[config.mk]
export PLATFORM = ihp-sg13g2
export DESIGN_NAME = gmii_link_monitor
export DESIGN_NICKNAME = d
export VERILOG_FILES = /design/src/rtl/gmii_mon_pkg.sv /design/src/rtl/gmii_mon_sat_cnt.sv /design/src/rtl/gmii_link_monitor.sv
export SDC_FILE = /design/constraint.sdc
export NUM_CORES = 1
export LEC_CHECK = 0
export BUFFER_PORTS_ARGS = -buffer_cell sg13g2_buf_2
export CAP_MARGIN = 20
export CORE_ASPECT_RATIO = 2
export CORE_MARGIN = 24
export CORE_UTILIZATION = 40
export CTS_CLUSTER_DIAMETER = 30
export DETAILED_ROUTE_END_ITERATION = 12
export SLEW_MARGIN = 15
export SYNTH_ARGS = -nofsm -noshare
export SYNTH_HDL_FRONTEND = slang
export SYNTH_SLANG_ARGS = --single-unit
export TNS_END_PERCENT = 20
[constraint.sdc]
create_clock -name userclk2 -period 7.8 [get_ports userclk2]
set_input_delay 2.34 -clock userclk2 [delete_from_list [all_inputs] [get_ports userclk2]]
set_output_delay 2.34 -clock userclk2 [all_outputs]
set_load 0.02 [all_outputs]
[src/rtl/gmii_mon_pkg.sv]
// Shared types and constants for the GMII link monitor slice.
package gmii_mon_pkg;

    typedef enum logic [1:0] {
        DOWN = 2'd0,
        QUAL = 2'd1,
        UP   = 2'd2
    } link_state_e;

    localparam int ST_LINK_BIT = 0;
    localparam int ST_SYNC_BIT = 1;
    localparam int GMII_W      = 8;

endpackage

[src/rtl/gmii_mon_sat_cnt.sv]
// Saturating statistics counter: counts inc pulses, sticks at all-ones,
// and a clear in the same cycle as an increment wins.
module gmii_mon_sat_cnt #(
    parameter int W = 32
) (
    input  logic         userclk2,
    input  logic         sys0_rst,
    input  logic         inc,
    input  logic         clr,
    output logic [W-1:0] cnt
);

    // Count up until all-ones, clear takes priority over increment
    always_ff @(posedge userclk2 or posedge sys0_rst) begin
        if (sys0_rst) begin
            cnt <= '0;
        end else if (clr) begin
            cnt <= '0;
        end else if (inc && (cnt != '1)) begin
            cnt <= cnt + 1'b1;
        end
    end

endmodule

[src/rtl/gmii_link_monitor.sv]
// GMII TX retiming stage with RX/TX link monitor on the userclk2 domain.
// Optional TX inter-frame-gap checking is enabled by defining the macro
// GMII_LINK_MONITOR_IFG_CHECK_EN; otherwise ifg_viol is held at zero.
module gmii_link_monitor
    import gmii_mon_pkg::*;
#(
    parameter int TX_PIPE   = 1,
    parameter int STATUS_W  = 16,
    parameter int CNT_W     = 32,
    parameter int LINK_DBNC = 1024,
    parameter int IFG_MIN   = 12
) (
    input  logic                userclk2,
    input  logic                sys0_rst,
    input  logic                clr,
    input  logic [GMII_W-1:0]   mac_txd,
    input  logic                mac_tx_en,
    input  logic                mac_tx_er,
    output logic [GMII_W-1:0]   pcs_txd,
    output logic                pcs_tx_en,
    output logic                pcs_tx_er,
    input  logic [GMII_W-1:0]   gmii_rxd,
    input  logic                gmii_rx_dv,
    input  logic                gmii_rx_er,
    input  logic [STATUS_W-1:0] status_vector,
    output logic                link_up,
    output logic                dbg_or,
    output logic [STATUS_W-1:0] status_sticky,
    output logic [CNT_W-1:0]    tx_frames,
    output logic [CNT_W-1:0]    rx_frames,
    output logic [CNT_W-1:0]    rx_err_frames,
    output logic [CNT_W-1:0]    ifg_viol
);

    localparam int DW = (LINK_DBNC > 2) ? $clog2(LINK_DBNC) : 1;
    localparam logic [DW-1:0] DCNT_LAST = DW'(LINK_DBNC - 1);

    // RX data is observed only; fold it so the port is visibly consumed
    logic unused_rxd;
    assign unused_rxd = ^gmii_rxd;

    generate
        if (TX_PIPE == 0) begin : g_tx_wire
            assign pcs_txd   = mac_txd;
            assign pcs_tx_en = mac_tx_en;
            assign pcs_tx_er = mac_tx_er;
        end else begin : g_tx_pipe
            logic [GMII_W+1:0] pipe_q [TX_PIPE];

            // Shift the TX word through TX_PIPE register stages
            always_ff @(posedge userclk2 or posedge sys0_rst) begin
                if (sys0_rst) begin
                    for (int i = 0; i < TX_PIPE; i++) pipe_q[i] <= '0;
                end else begin
                    pipe_q[0] <= {mac_tx_er, mac_tx_en, mac_txd};
                    for (int i = 1; i < TX_PIPE; i++) pipe_q[i] <= pipe_q[i-1];
                end
            end

            assign {pcs_tx_er, pcs_tx_en, pcs_txd} = pipe_q[TX_PIPE-1];
        end
    endgenerate

    logic [STATUS_W-1:0] st_q;

    // Register PCS status, its OR for debug, and the sticky accumulation
    always_ff @(posedge userclk2 or posedge sys0_rst) begin
        if (sys0_rst) begin
            st_q          <= '0;
            dbg_or        <= 1'b0;
            status_sticky <= '0;
        end else begin
            st_q          <= status_vector;
            dbg_or        <= |st_q;
            status_sticky <= clr ? '0 : (status_sticky | st_q);
        end
    end

    link_state_e   state_q, state_d;
    logic [DW-1:0] dcnt_q, dcnt_d;
    logic          good;

    assign good = st_q[ST_LINK_BIT] & st_q[ST_SYNC_BIT];

    // Link FSM state, qualification counter and registered link_up
    always_ff @(posedge userclk2 or posedge sys0_rst) begin
        if (sys0_rst) begin
            state_q <= DOWN;
            dcnt_q  <= '0;
            link_up <= 1'b0;
        end else begin
            state_q <= state_d;
            dcnt_q  <= dcnt_d;
            link_up <= (state_d == UP);
        end
    end

    // Link goes up only after a full run of good cycles, drops immediately
    always_comb begin
        state_d = state_q;
        dcnt_d  = dcnt_q;
        unique case (state_q)
            DOWN: begin
                if (good) begin
                    state_d = QUAL;
                    dcnt_d  = '0;
                end
            end
            QUAL: begin
                if (!good) begin
                    state_d = DOWN;
                end else if (dcnt_q == DCNT_LAST) begin
                    state_d = UP;
                end else begin
                    dcnt_d = dcnt_q + 1'b1;
                end
            end
            UP: begin
                if (!good) state_d = DOWN;
            end
            default: state_d = DOWN;
        endcase
    end

    // A frame only counts if its start was seen; prev flags reset high so a
    // frame already running when reset releases is ignored.
    logic tx_prev, tx_open, rx_prev, rx_open, rx_err_flag;
    logic tx_start, tx_end, rx_start, rx_end, rx_err_end;

    assign tx_start   = mac_tx_en & ~tx_prev;
    assign tx_end     = tx_open & ~mac_tx_en;
    assign rx_start   = gmii_rx_dv & ~rx_prev;
    assign rx_end     = rx_open & ~gmii_rx_dv;
    assign rx_err_end = rx_end & (rx_err_flag | gmii_rx_er);

    // Track frame boundaries on TX and RX plus the per-frame RX error flag
    always_ff @(posedge userclk2 or posedge sys0_rst) begin
        if (sys0_rst) begin
            tx_prev     <= 1'b1;
            tx_open     <= 1'b0;
            rx_prev     <= 1'b1;
            rx_open     <= 1'b0;
            rx_err_flag <= 1'b0;
        end else begin
            tx_prev     <= mac_tx_en;
            tx_open     <= tx_start | (tx_open & mac_tx_en);
            rx_prev     <= gmii_rx_dv;
            rx_open     <= rx_start | (rx_open & gmii_rx_dv);
            rx_err_flag <= gmii_rx_dv & (rx_err_flag | gmii_rx_er);
        end
    end

    gmii_mon_sat_cnt #(.W(CNT_W)) u_tx_cnt (
        .userclk2(userclk2), .sys0_rst(sys0_rst),
        .inc(tx_end), .clr(clr), .cnt(tx_frames)
    );

    gmii_mon_sat_cnt #(.W(CNT_W)) u_rx_cnt (
        .userclk2(userclk2), .sys0_rst(sys0_rst),
        .inc(rx_end), .clr(clr), .cnt(rx_frames)
    );

    gmii_mon_sat_cnt #(.W(CNT_W)) u_rx_err_cnt (
        .userclk2(userclk2), .sys0_rst(sys0_rst),
        .inc(rx_err_end), .clr(clr), .cnt(rx_err_frames)
    );

`ifdef GMII_LINK_MONITOR_IFG_CHECK_EN
    localparam int GW = $clog2(IFG_MIN + 1);
    localparam logic [GW-1:0] GAP_SAT = GW'(IFG_MIN);

    logic [GW-1:0] gap_q;
    logic          ifg_short;

    assign ifg_short = tx_start & (gap_q < GAP_SAT);

    // Count idle TX cycles up to IFG_MIN, restarting at every frame start
    always_ff @(posedge userclk2 or posedge sys0_rst) begin
        if (sys0_rst) begin
            gap_q <= GAP_SAT;
        end else if (tx_start) begin
            gap_q <= '0;
        end else if (!mac_tx_en && (gap_q != GAP_SAT)) begin
            gap_q <= gap_q + 1'b1;
        end
    end

    gmii_mon_sat_cnt #(.W(CNT_W)) u_ifg_cnt (
        .userclk2(userclk2), .sys0_rst(sys0_rst),
        .inc(ifg_short), .clr(clr), .cnt(ifg_viol)
    );
`else
    localparam int unused_ifg_min = IFG_MIN;
    assign ifg_viol = '0;
`endif

endmodule
==> flow_summary.ini, run 1 <==
[outcome]
status = complete, but fails checks
violations = fanout limit

[place]
io_buffers = 154
hpwl_um = 24100
gp_congestion = 0.548
dpl_cell_area_mm2 = 0.0156

[setup_path]
worst_setup_path_end_kind = asynchronous set/reset pin
critPathSlowestCell = buf_1
cp.buffers_inverters = 8
critPathKind = input pin to asynchronous set/reset pin
worst-endpoint-arrival_ns = 3.86
crit_required_ns = 7.98
cp-start-kind = input pin
crit_family = buffers and inverters
critPathMaxStageDelay_ns = 0.26
crit_fanout = 8
crit_chain = buf_2, inv_1, buf_1, buf_1, buf_1, buf_1, buf_1, buf_1
path_common_cell = buf_1

[global_routing]
antenna_found_initial = 0
grt_pass1_wl_um = 46600
use_metal4_pct = 0
grt_pass1_vias = 6563
grt-busiest-layer = Metal2
grt_remaining_overflow = 0
use_metal3_pct = 10.6
grt_max_degree = 17
grt.metal2_usage_pct = 19.1
grt_use_total_pct = 7.19

[timing]
hold_violations = 0
fmax_ghz = 0.271
setup-tns-final_ns = 0
drv_fanout = 1
slew_violations = 0
max_slew_margin_pct = 82.7
hold_ws_ns = 0.295
min_period_over_period_pct = 47.3
skew_ns = 0.00568
rsz0062_at_grt = no
worstMarginPinSlew_ns = 0.435
finalSetupViolations = 0
finalCriticalPeriod_ns = 3.69

[synthesis]
synth_top_area_share_pct = 53.9
yosysTopAreaCell = dfrbpq_1
synth_area_mm2 = 0.0142
synth-seq-cells = 156
ys_seq_area_share_pct = 53.9
synthTopCellsByArea = dfrbpq_1 54%, nor2_1 4.7%, o21ai_1 4.5%
avgSynthCellArea_um2 = 16.8
synthCells = 843
ys_types = 34
yosys-top-cells-count = 156 x dfrbpq_1, 91 x nor2_1, 70 x o21ai_1
yosys_warnings = 1
synth.most_common_cell = dfrbpq_1
dominantRegCellSynth = dfrbpq_1

[route]
wl_per_cell_um = 29.0
wl_metal2_um = 16900
route.metal3.wl_um = 13300
routed-wl-metal4_um = 555
drtIter0Drc = 413
antenna_left = 0
remaining_drc_errors = 0
dr.pass1.iters = 4
vias = 6566
drt-total-wl_um = 30800
avgViaCountPerCell = 6.19

[floorplan]
core_mm2 = 0.0347
nWellTaps = 0
die_x_um = 181
start_util_pct = 40.9
die_area_mm2 = 0.0569
die_y_um = 314
rows = 69
io_pins = 195

[power_and_ir_drop]
p_per_area_mw_per_mm2 = 119
ir_worst_vdd_mv = 1.86
leakagePower_uw = 1.19

[clocking]
htreeDepth = 5
clockBufferDepth = 3
ctsResizeCount = 0
cts_sinks = 156
postCtsSetupRepairBufs = 0
cts-root-buf = buf_8
path_clk_slew_ns = 0.03
cts_buffers = 49
cts_tree = built
clock_latency_ns = 0.37
hold_buffers = 0

[layout]
diodes = 0
drive_above_1_share_pct = 20.2
fill_cells = 2009
ff_latch_area_mm2 = 0.00764
area_delta_synth_final_pct = 20.8
multi_input_area_mm2 = 0.00565
nNetsFinal = 1097
postLayoutCellArea_mm2 = 0.0171

[flow_run]
cap_viol_max_count = 0

[hold_path]
min_path_type = flip-flop to flip-flop
[cell usage in the layout (no fill, tap or decap), types with 23 or more instances in the layout]
master and count:
nor3_1 27, buf_2 154, nand2_1 40, nor2b_1 23
nor2_1 91, a21oi_1 60, tielo 32, buf_1 64
inv_1 43, or3_1 41, buf_8 33, nand3_1 38
dfrbpq_1 156, o21ai_1 70, nand4_1 48
[final timing paths]
| check | from | to | slack, ns | cells past startpoint |
|---|---|---|---|---|
| min | dcnt_q[9]$_DFFE_PP0P_ | dcnt_q[9]$_DFFE_PP0P_ | 0.29 | 2 |
| min reg2reg | dcnt_q[9]$_DFFE_PP0P_ | dcnt_q[9]$_DFFE_PP0P_ | 0.29 | 2 |
| max in group userclk2 | gmii_rx_dv | u_rx_cnt.cnt[20]$_DFFE_PP0P_ | 4.42 | 8 |
| max | sys0_rst | u_rx_cnt.cnt[31]$_DFFE_PP0P_ | 4.11 | 8 |
| min in group asynchronous | sys0_rst | status_sticky[9]$_DFF_PP0_ | 2.27 | 2 |
| max reg2reg | u_rx_err_cnt.cnt[2]$_DFFE_PP0P_ | u_rx_err_cnt.cnt[25]$_DFFE_PP0P_ | 5.96 | 7 |
[flip-flops by register name, indices dropped and copies added (netlist names), 10 cells and up]
register and cells:
g_tx_pipe.pipe_q 10, u_rx_err_cnt.cnt 32, status_sticky 16, u_rx_cnt.cnt 32
u_tx_cnt.cnt 32, dcnt_q 10, st_q 16
[metal layers]
layer | vias up | part of all wire, %
Metal2 | 2998 | 55
Metal4 | 0 | 1.8
Metal1 | 3470 | -
Metal3 | 98 | 43
Metal5 | - | 0
[worst register-to-register path, stage delays in order, from the launching register on]
cell,delay (ns)
dfrbpq_1,0.24
nand3_1,0.22
nor4_1,0.42
buf_1,0.25
nand4_1,0.17
buf_1,0.18
or3_1,0.16
a21oi_1,0.07
[power breakdown]
part / switching [uW] / internal, uW
registers: 6.06 / 1090
clock network: 269 / 609
logic: 41.1 / 16.6
total: 316 / 1720
[layout make-up]
cell class	instances	share of cell area, %
timing repair buffer	218	10.9
inverter	39	1.24
clock inverter	4	0.127
tie	32	1.36
clock buffer	49	8.78
sequential	156	44.6
multi-input combinational	562	33.0
[stage by stage]
step	total power, uW	setup slack, ns	std cells	util, %
floorplan	1150	2.60	874	-
global placement	1160	3.72	1007	45.0
detailed placement	1170	3.71	1007	45.0
CTS	2050	4.10	1060	49.4
global route	2100	3.98	1060	49.4
finish	2040	4.11	1060	49.4
[kinds of logic after synthesis]
logic type,after synthesis,synth area share (%)
AOI/OAI and AO/OA,137,8.98
other,1,0.0512
muxes,17,2.18
and+or+nand+nor,394,27.2
xor gates and xnor gates,14,1.43
buffers and inverters,124,6.21
DFF,156,53.9
(Power assumes the default switching activity.)
==> run 2, diff against run 1 <==
==> constraint.sdc (replaced) <==
create_clock -name userclk2 -period 3.9 [get_ports userclk2]
set_input_delay 1.17 -clock userclk2 [delete_from_list [all_inputs] [get_ports userclk2]]
set_output_delay 1.17 -clock userclk2 [all_outputs]
set_load 0.02 [all_outputs]
==> run 2 against run 1 <==
Sequential share of layout area about the same. Total power rose by 100%. Wire length shrank 0.75%. Die area unchanged. Via count up 0.52%. Highest routed layer unchanged. Final cell count about the same. Clock skew grew 0.0018 ns. First-iteration DRC count is 18% higher. Flip-flop and latch count unchanged. Clock-buffer cell count is the same. The run still ends with fanout limit unresolved. Design area about the same. Critical path type is now input pin to flip-flop.
==> flow_summary.ini, run 2 (same netlist as run 1, synthesis figures left out) <==
[setup_path]
rr_worst_depth = 7
critPathSlowestCell = nor4_2
r2r_end = u_rx_cnt.cnt[1]$_DFFE_PP0P_
rr_startpoint = u_rx_cnt.cnt[21]$_DFFE_PP0P_
crit_required_ns = 4.14
crit_fanout = 8
worst_setup_path_end_kind = flip-flop
crit_chain = buf_2, nand2b_1, nor4_2, nand4_1, buf_1, or3_1, a21oi_1
crit_end = u_rx_err_cnt.cnt[27]$_DFFE_PP0P_
cp-start-kind = input pin
crit_start = gmii_rx_dv
r2r_setup_slack_ns = 1.78
critPathKind = input pin to flip-flop
critPathMaxStageDelay_ns = 0.38
worst-endpoint-arrival_ns = 2.48

[global_routing]
grt_max_degree = 17
grt_pass1_wl_um = 47000
grt_remaining_overflow = 0
grt_use_total_pct = 7.20
antenna_found_initial = 0
grt_pass1_vias = 6681

[floorplan]
die_area_mm2 = 0.0569
io_pins = 195
rows = 69
start_util_pct = 40.9
die_y_um = 314
nWellTaps = 0
die_x_um = 181
core_mm2 = 0.0347

[layout]
ff_latch_area_mm2 = 0.00764
multi_input_area_mm2 = 0.00565
final_common_cell = dfrbpq_1
nNetsFinal = 1098
diodes = 0
fill_cells = 2016
mostFrequentLayoutCells = 156 x dfrbpq_1, 155 x buf_2, 91 x nor2_1
reg.largest.list = u_rx_cnt.cnt: 32 flops, u_rx_err_cnt.cnt: 32 flops, u_tx_cnt.cnt: 32 flops
area_delta_synth_final_pct = 20.8
drive_above_1_share_pct = 20.4

[timing]
worstMarginPinSlew_ns = 0.439
fmax_ghz = 0.446
finalWorstSetupSlack_ns = 1.66
hold_violations = 0
skew_ns = 0.00745
rsz0062_at_grt = no
slew_violations = 0
finalSetupViolations = 0
min_period_over_period_pct = 57.5
max_slew_margin_pct = 82.5
finalCriticalPeriod_ns = 2.24
drv_fanout = 1
setup-tns-final_ns = 0

[clocking]
postCtsSetupRepairBufs = 0
clockBufferDepth = 3
cts-root-buf = buf_8
ctsResizeCount = 0
hold_buffers = 0
path_clk_slew_ns = 0.03
cts_buffers = 49
htreeDepth = 5
clock_latency_ns = 0.37
cts_tree = built
cts_sinks = 156

[place]
io_buffers = 154
dp_slack_ns = 1.24
hpwl_um = 23900
gp_congestion = 0.553

[route]
avgViaCountPerCell = 6.22
antenna_left = 0
drtIter0Drc = 486
route.metal3.wl_um = 13300
wl_per_cell_um = 28.8
vias = 6600
drt-total-wl_um = 30500
routed-wl-metal4_um = 848
dr.pass1.iters = 5
remaining_drc_errors = 0
wl_metal2_um = 16400

[outcome]
status = complete, but fails checks
violations = fanout limit

[power_and_ir_drop]
ir_worst_vdd_mv = 2.44
leakagePower_uw = 1.19
power_uw = 4080
p_per_area_mw_per_mm2 = 238

[flow_run]
cap_viol_max_count = 0

[hold_path]
min_path_type = flip-flop to flip-flop
-- run 2: cell types whose count changed in the layout (fill, tap and decap cells not counted), sizes merged --
cell / previous run / this run
buf: 267 / 268
-- run 2: critical path: cells and delay by family --
kind / cells / cell delay [ns]
simple gates: 4 / 0.99
buf+inv: 2 / 0.25
compound gates: 1 / 0.07
-- run 2: worst min path at each step --
stage / start / end / cells past startpoint
floorplan: dcnt_q[9]$_DFFE_PP0P_ / dcnt_q[9]$_DFFE_PP0P_ / 2
global placement: dcnt_q[9]$_DFFE_PP0P_ / dcnt_q[9]$_DFFE_PP0P_ / 2
detailed placement: dcnt_q[9]$_DFFE_PP0P_ / dcnt_q[9]$_DFFE_PP0P_ / 2
CTS: dcnt_q[9]$_DFFE_PP0P_ / dcnt_q[9]$_DFFE_PP0P_ / 2
global route: st_q[3]$_DFF_PP0_ / status_sticky[3]$_DFF_PP0_ / 2
finish: dcnt_q[9]$_DFFE_PP0P_ / dcnt_q[9]$_DFFE_PP0P_ / 2
-- run 2: power breakdown --
part | total (uW) | internal [uW] | switching (uW)
clock network | 1760 | 1220 | 545
logic | 116 | 33.4 | 82.8
registers | 2200 | 2190 | 12.0
total | 4080 | 3440 | 640
-- run 2: metrics by stage --
step / cells / util, % / hold WS [ns] / instance area [um^2]
6_report: 1061 / 49.4 / 0.285 / 17100
5_1_grt: 1061 / 49.4 / 0.308 / 17100
4_1_cts: 1061 / 49.4 / 0.287 / 17100
3_5_place_dp: 1008 / 45.0 / 0.280 / 15600
3_3_place_gp: 1008 / 45.0 / 0.276 / 15600
2_1_floorplan: 874 / - / 0.262 / 14400
-- run 2: metal layers --
metal | GRT usage, % | vias to the layer above | part of all wire [%]
Metal2 | 18.8 | 2992 | 54
Metal3 | 10.7 | 130 | 44
Metal5 | 0 | - | 0
Metal4 | 0.228 | 0 | 2.8
Metal1 | - | 3478 | -
-- run 2: final cells by class --
class	instances	share of cell area [%]
inverter	39	1.25
sequential	156	44.6
clock buffer	49	8.78
multi-input combinational	562	33.0
clock inverter	4	0.127
tie	32	1.36
timing repair buffer	219	10.9
==> run 3, diff against run 2 <==
--- a/config.mk
+++ b/config.mk
@@ -5,6 +5,7 @@
 export SDC_FILE = /design/constraint.sdc
 export NUM_CORES = 1
 export LEC_CHECK = 0
+export ABC_AREA = 1
 export BUFFER_PORTS_ARGS = -buffer_cell sg13g2_buf_2
 export CAP_MARGIN = 20
 export CORE_ASPECT_RATIO = 2
@@ -12,6 +13,7 @@
 export CORE_UTILIZATION = 40
 export CTS_CLUSTER_DIAMETER = 30
 export DETAILED_ROUTE_END_ITERATION = 12
+export PLACE_DENSITY = 0.66
 export SLEW_MARGIN = 15
 export SYNTH_ARGS = -nofsm -noshare
 export SYNTH_HDL_FRONTEND = slang
==> constraint.sdc (replaced) <==
create_clock -name userclk2 -period 1.9 [get_ports userclk2]
set_input_delay 0.57 -clock userclk2 [delete_from_list [all_inputs] [get_ports userclk2]]
set_output_delay 0.57 -clock userclk2 [all_outputs]
set_load 0.02 [all_outputs]
==> run 3 against run 2 <==
The flow finishes with violations (fanout limit, setup timing). Clock power grew 110%. Clock skew is essentially flat. Setup slack lost 2.0 ns. Register-to-register slack lost 2.1 ns. Critical endpoint is now u_rx_err_cnt.cnt[10]$_DFFE_PP0P_.
==> flow_summary.ini, run 3 <==
[floorplan]
die_x_um = 179
die_y_um = 310
die_area_mm2 = 0.0554
io_pins = 195
nWellTaps = 0
core_mm2 = 0.0336
start_util_pct = 40.9
rows = 68

[setup_path]
r2r_setup_slack_ns = -0.36
crit_family = buffers and inverters
critPathSlowestCell = dfrbpq_1
rr_worst_depth = 27
worst_setup_path_end_kind = flip-flop
worst-endpoint-arrival_ns = 2.51
r2r_end = u_rx_err_cnt.cnt[10]$_DFFE_PP0P_
critPathMaxStageDelay_ns = 0.18
rr_startpoint = u_rx_err_cnt.cnt[1]$_DFFE_PP0P_
crit_required_ns = 2.15
crit_fanout = 2
path_common_cell = buf_1
cp.buffers_inverters = 22
critPathKind = flip-flop to flip-flop
cp-start-kind = flip-flop

[route]
drt-total-wl_um = 31600
dr.pass1.iters = 4
route.metal3.wl_um = 13500
wl_per_cell_um = 24.5
wl_metal2_um = 17200
antenna_left = 0
vias = 7027
remaining_drc_errors = 0
drtIter0Drc = 403
routed-wl-metal4_um = 864
avgViaCountPerCell = 5.46

[synthesis]
synth_top_area_share_pct = 55.7
ys_types = 28
yosys-top-cells-count = 156 x dfrbpq_1, 130 x nor2_1, 125 x inv_1
yosys_warnings = 1
dominantRegCellSynth = dfrbpq_1
synthTopCellsByArea = dfrbpq_1 56%, nor2_1 6.9%, nand2_1 6.4%
synth.most_common_cell = dfrbpq_1
synth_area_mm2 = 0.0137
yosysTopAreaCell = dfrbpq_1
synth-seq-cells = 156
ys_seq_area_share_pct = 55.7
avgSynthCellArea_um2 = 15.2
synthCells = 902

[outcome]
status = complete, but fails checks
violations = fanout limit, setup timing

[clocking]
htreeDepth = 5
cts_buffers = 49
clock_latency_ns = 0.37
hold_buffers = 0
cts_tree = built
cts_sinks = 156
clockBufferDepth = 3
cts-root-buf = buf_8
path_clk_slew_ns = 0.03

[layout]
post-route-util_pct = 54.8
diodes = 0
area_delta_synth_final_pct = 34.2
nNetsFinal = 1324
fill_cells = 1893
mostFrequentLayoutCells = 174 x buf_2, 164 x buf_1, 155 x dfrbpq_1
drive_above_1_share_pct = 23.8
final_common_cell = buf_2
reg.largest.list = u_rx_cnt.cnt: 32 flops, u_rx_err_cnt.cnt: 32 flops, u_tx_cnt.cnt: 32 flops

[hold_path]
min_path_type = flip-flop to flip-flop
whs_path_depth = 2
hold_end = tx_open$_DFF_PP0_
min_from = tx_prev$_DFF_PP1_

[timing]
min_period_over_period_pct = 119
finalCriticalPeriod_ns = 2.26
max_slew_margin_pct = 87.4
worstMarginPinSlew_ns = 0.317
finalWorstSetupSlack_ns = -0.355
skew_ns = 0.00764
hold_violations = 0
slew_violations = 0
drv_fanout = 1
rsz0062_at_grt = yes
fmax_ghz = 0.443
finalSetupViolations = 91

[power_and_ir_drop]
power_uw = 8520
ir_worst_vdd_mv = 10.3
leakagePower_uw = 1.06
p_per_area_mw_per_mm2 = 463

[global_routing]
antenna_found_initial = 0
grt_use_total_pct = 7.67
grt_pass1_wl_um = 48600
grt_max_degree = 17
grt_remaining_overflow = 0
grt_pass1_vias = 7144

[flow_run]
cap_viol_max_count = 0

[place]
gp_congestion = 0.535
io_buffers = 154
hpwl_um = 23900
[run 3: area by class of cell]
cell class	instances	area, um^2	share of cell area [%]
timing repair buffer	363	3320	18.1
tie	32	232	1.26
multi-input combinational	554	4950	26.9
clock buffer	49	1500	8.17
inverter	129	726	3.94
clock inverter	4	21.8	0.118
sequential	156	7640	41.5
[run 3: metal layers]
layer | up-vias | GRT usage, % | share of wire, %
Metal4 | 0 | 0.0316 | 2.7
Metal2 | 3152 | 19.9 | 54
Metal3 | 139 | 11.5 | 43
Metal5 | - | 0 | 0
Metal1 | 3736 | - | -
[run 3: cells by family after synthesis]
logic type	synth area share, %
flops	55.7
other cells	0.0529
compound gates	9.34
xor+xnor	0.635
buf+inv	9.17
simple gates	25.1
[run 3: what timing repair did]
item	4_1_cts	5_1_grt
hold endpoints to repair	0	0
setup buffers	33	5
pin swaps	13	13
setup endpoints to repair	93	95
resized for setup	32	31
[run 3: per-stage QoR]
step,hold WS (ns),TNS (ns),instances,area [um^2],setup slack (ns)
finish,0.282,-13.01,1287,18400,-0.355
global route,0.240,-32.87,1287,18400,-0.515
CTS,0.251,-12.33,1286,18300,-0.218
detailed placement,0.278,-16.04,1203,16300,-0.281
global placement,0.268,-13.81,1203,16300,-0.274
floorplan,0.260,-16.69,933,13900,-0.274
[run 3: report_power, final]
| group | switching [uW] | total, uW | internal (uW) |
|---|---|---|---|
| clock | 1130 | 3630 | 2500 |
| combinational | 237 | 364 | 127 |
| sequential | 25.9 | 4530 | 4510 |
[run 3: worst max path at each step]
stage | from | end | slack (ns) | depth (start not counted)
after floorplan | u_rx_cnt.cnt[0]$_DFFE_PP0P_ | u_rx_cnt.cnt[10]$_DFFE_PP0P_ | -0.27 | 15
after global placement | u_rx_err_cnt.cnt[2]$_DFFE_PP0P_ | u_rx_err_cnt.cnt[0]$_DFFE_PP0P_ | -0.27 | 16
after detailed placement | u_rx_err_cnt.cnt[1]$_DFFE_PP0P_ | u_rx_err_cnt.cnt[12]$_DFFE_PP0P_ | -0.28 | 16
after CTS | u_rx_err_cnt.cnt[2]$_DFFE_PP0P_ | u_rx_err_cnt.cnt[12]$_DFFE_PP0P_ | -0.22 | 16
after global routing | u_rx_err_cnt.cnt[1]$_DFFE_PP0P_ | u_rx_err_cnt.cnt[10]$_DFFE_PP0P_ | -0.51 | 27
final | u_rx_err_cnt.cnt[1]$_DFFE_PP0P_ | u_rx_err_cnt.cnt[10]$_DFFE_PP0P_ | -0.36 | 27
[run 3: worst min-delay path: stages, from the launching register on]
cell and delay (ns):
dfrbpq_1 0.16, inv_1 0.03, a21oi_1 0.06
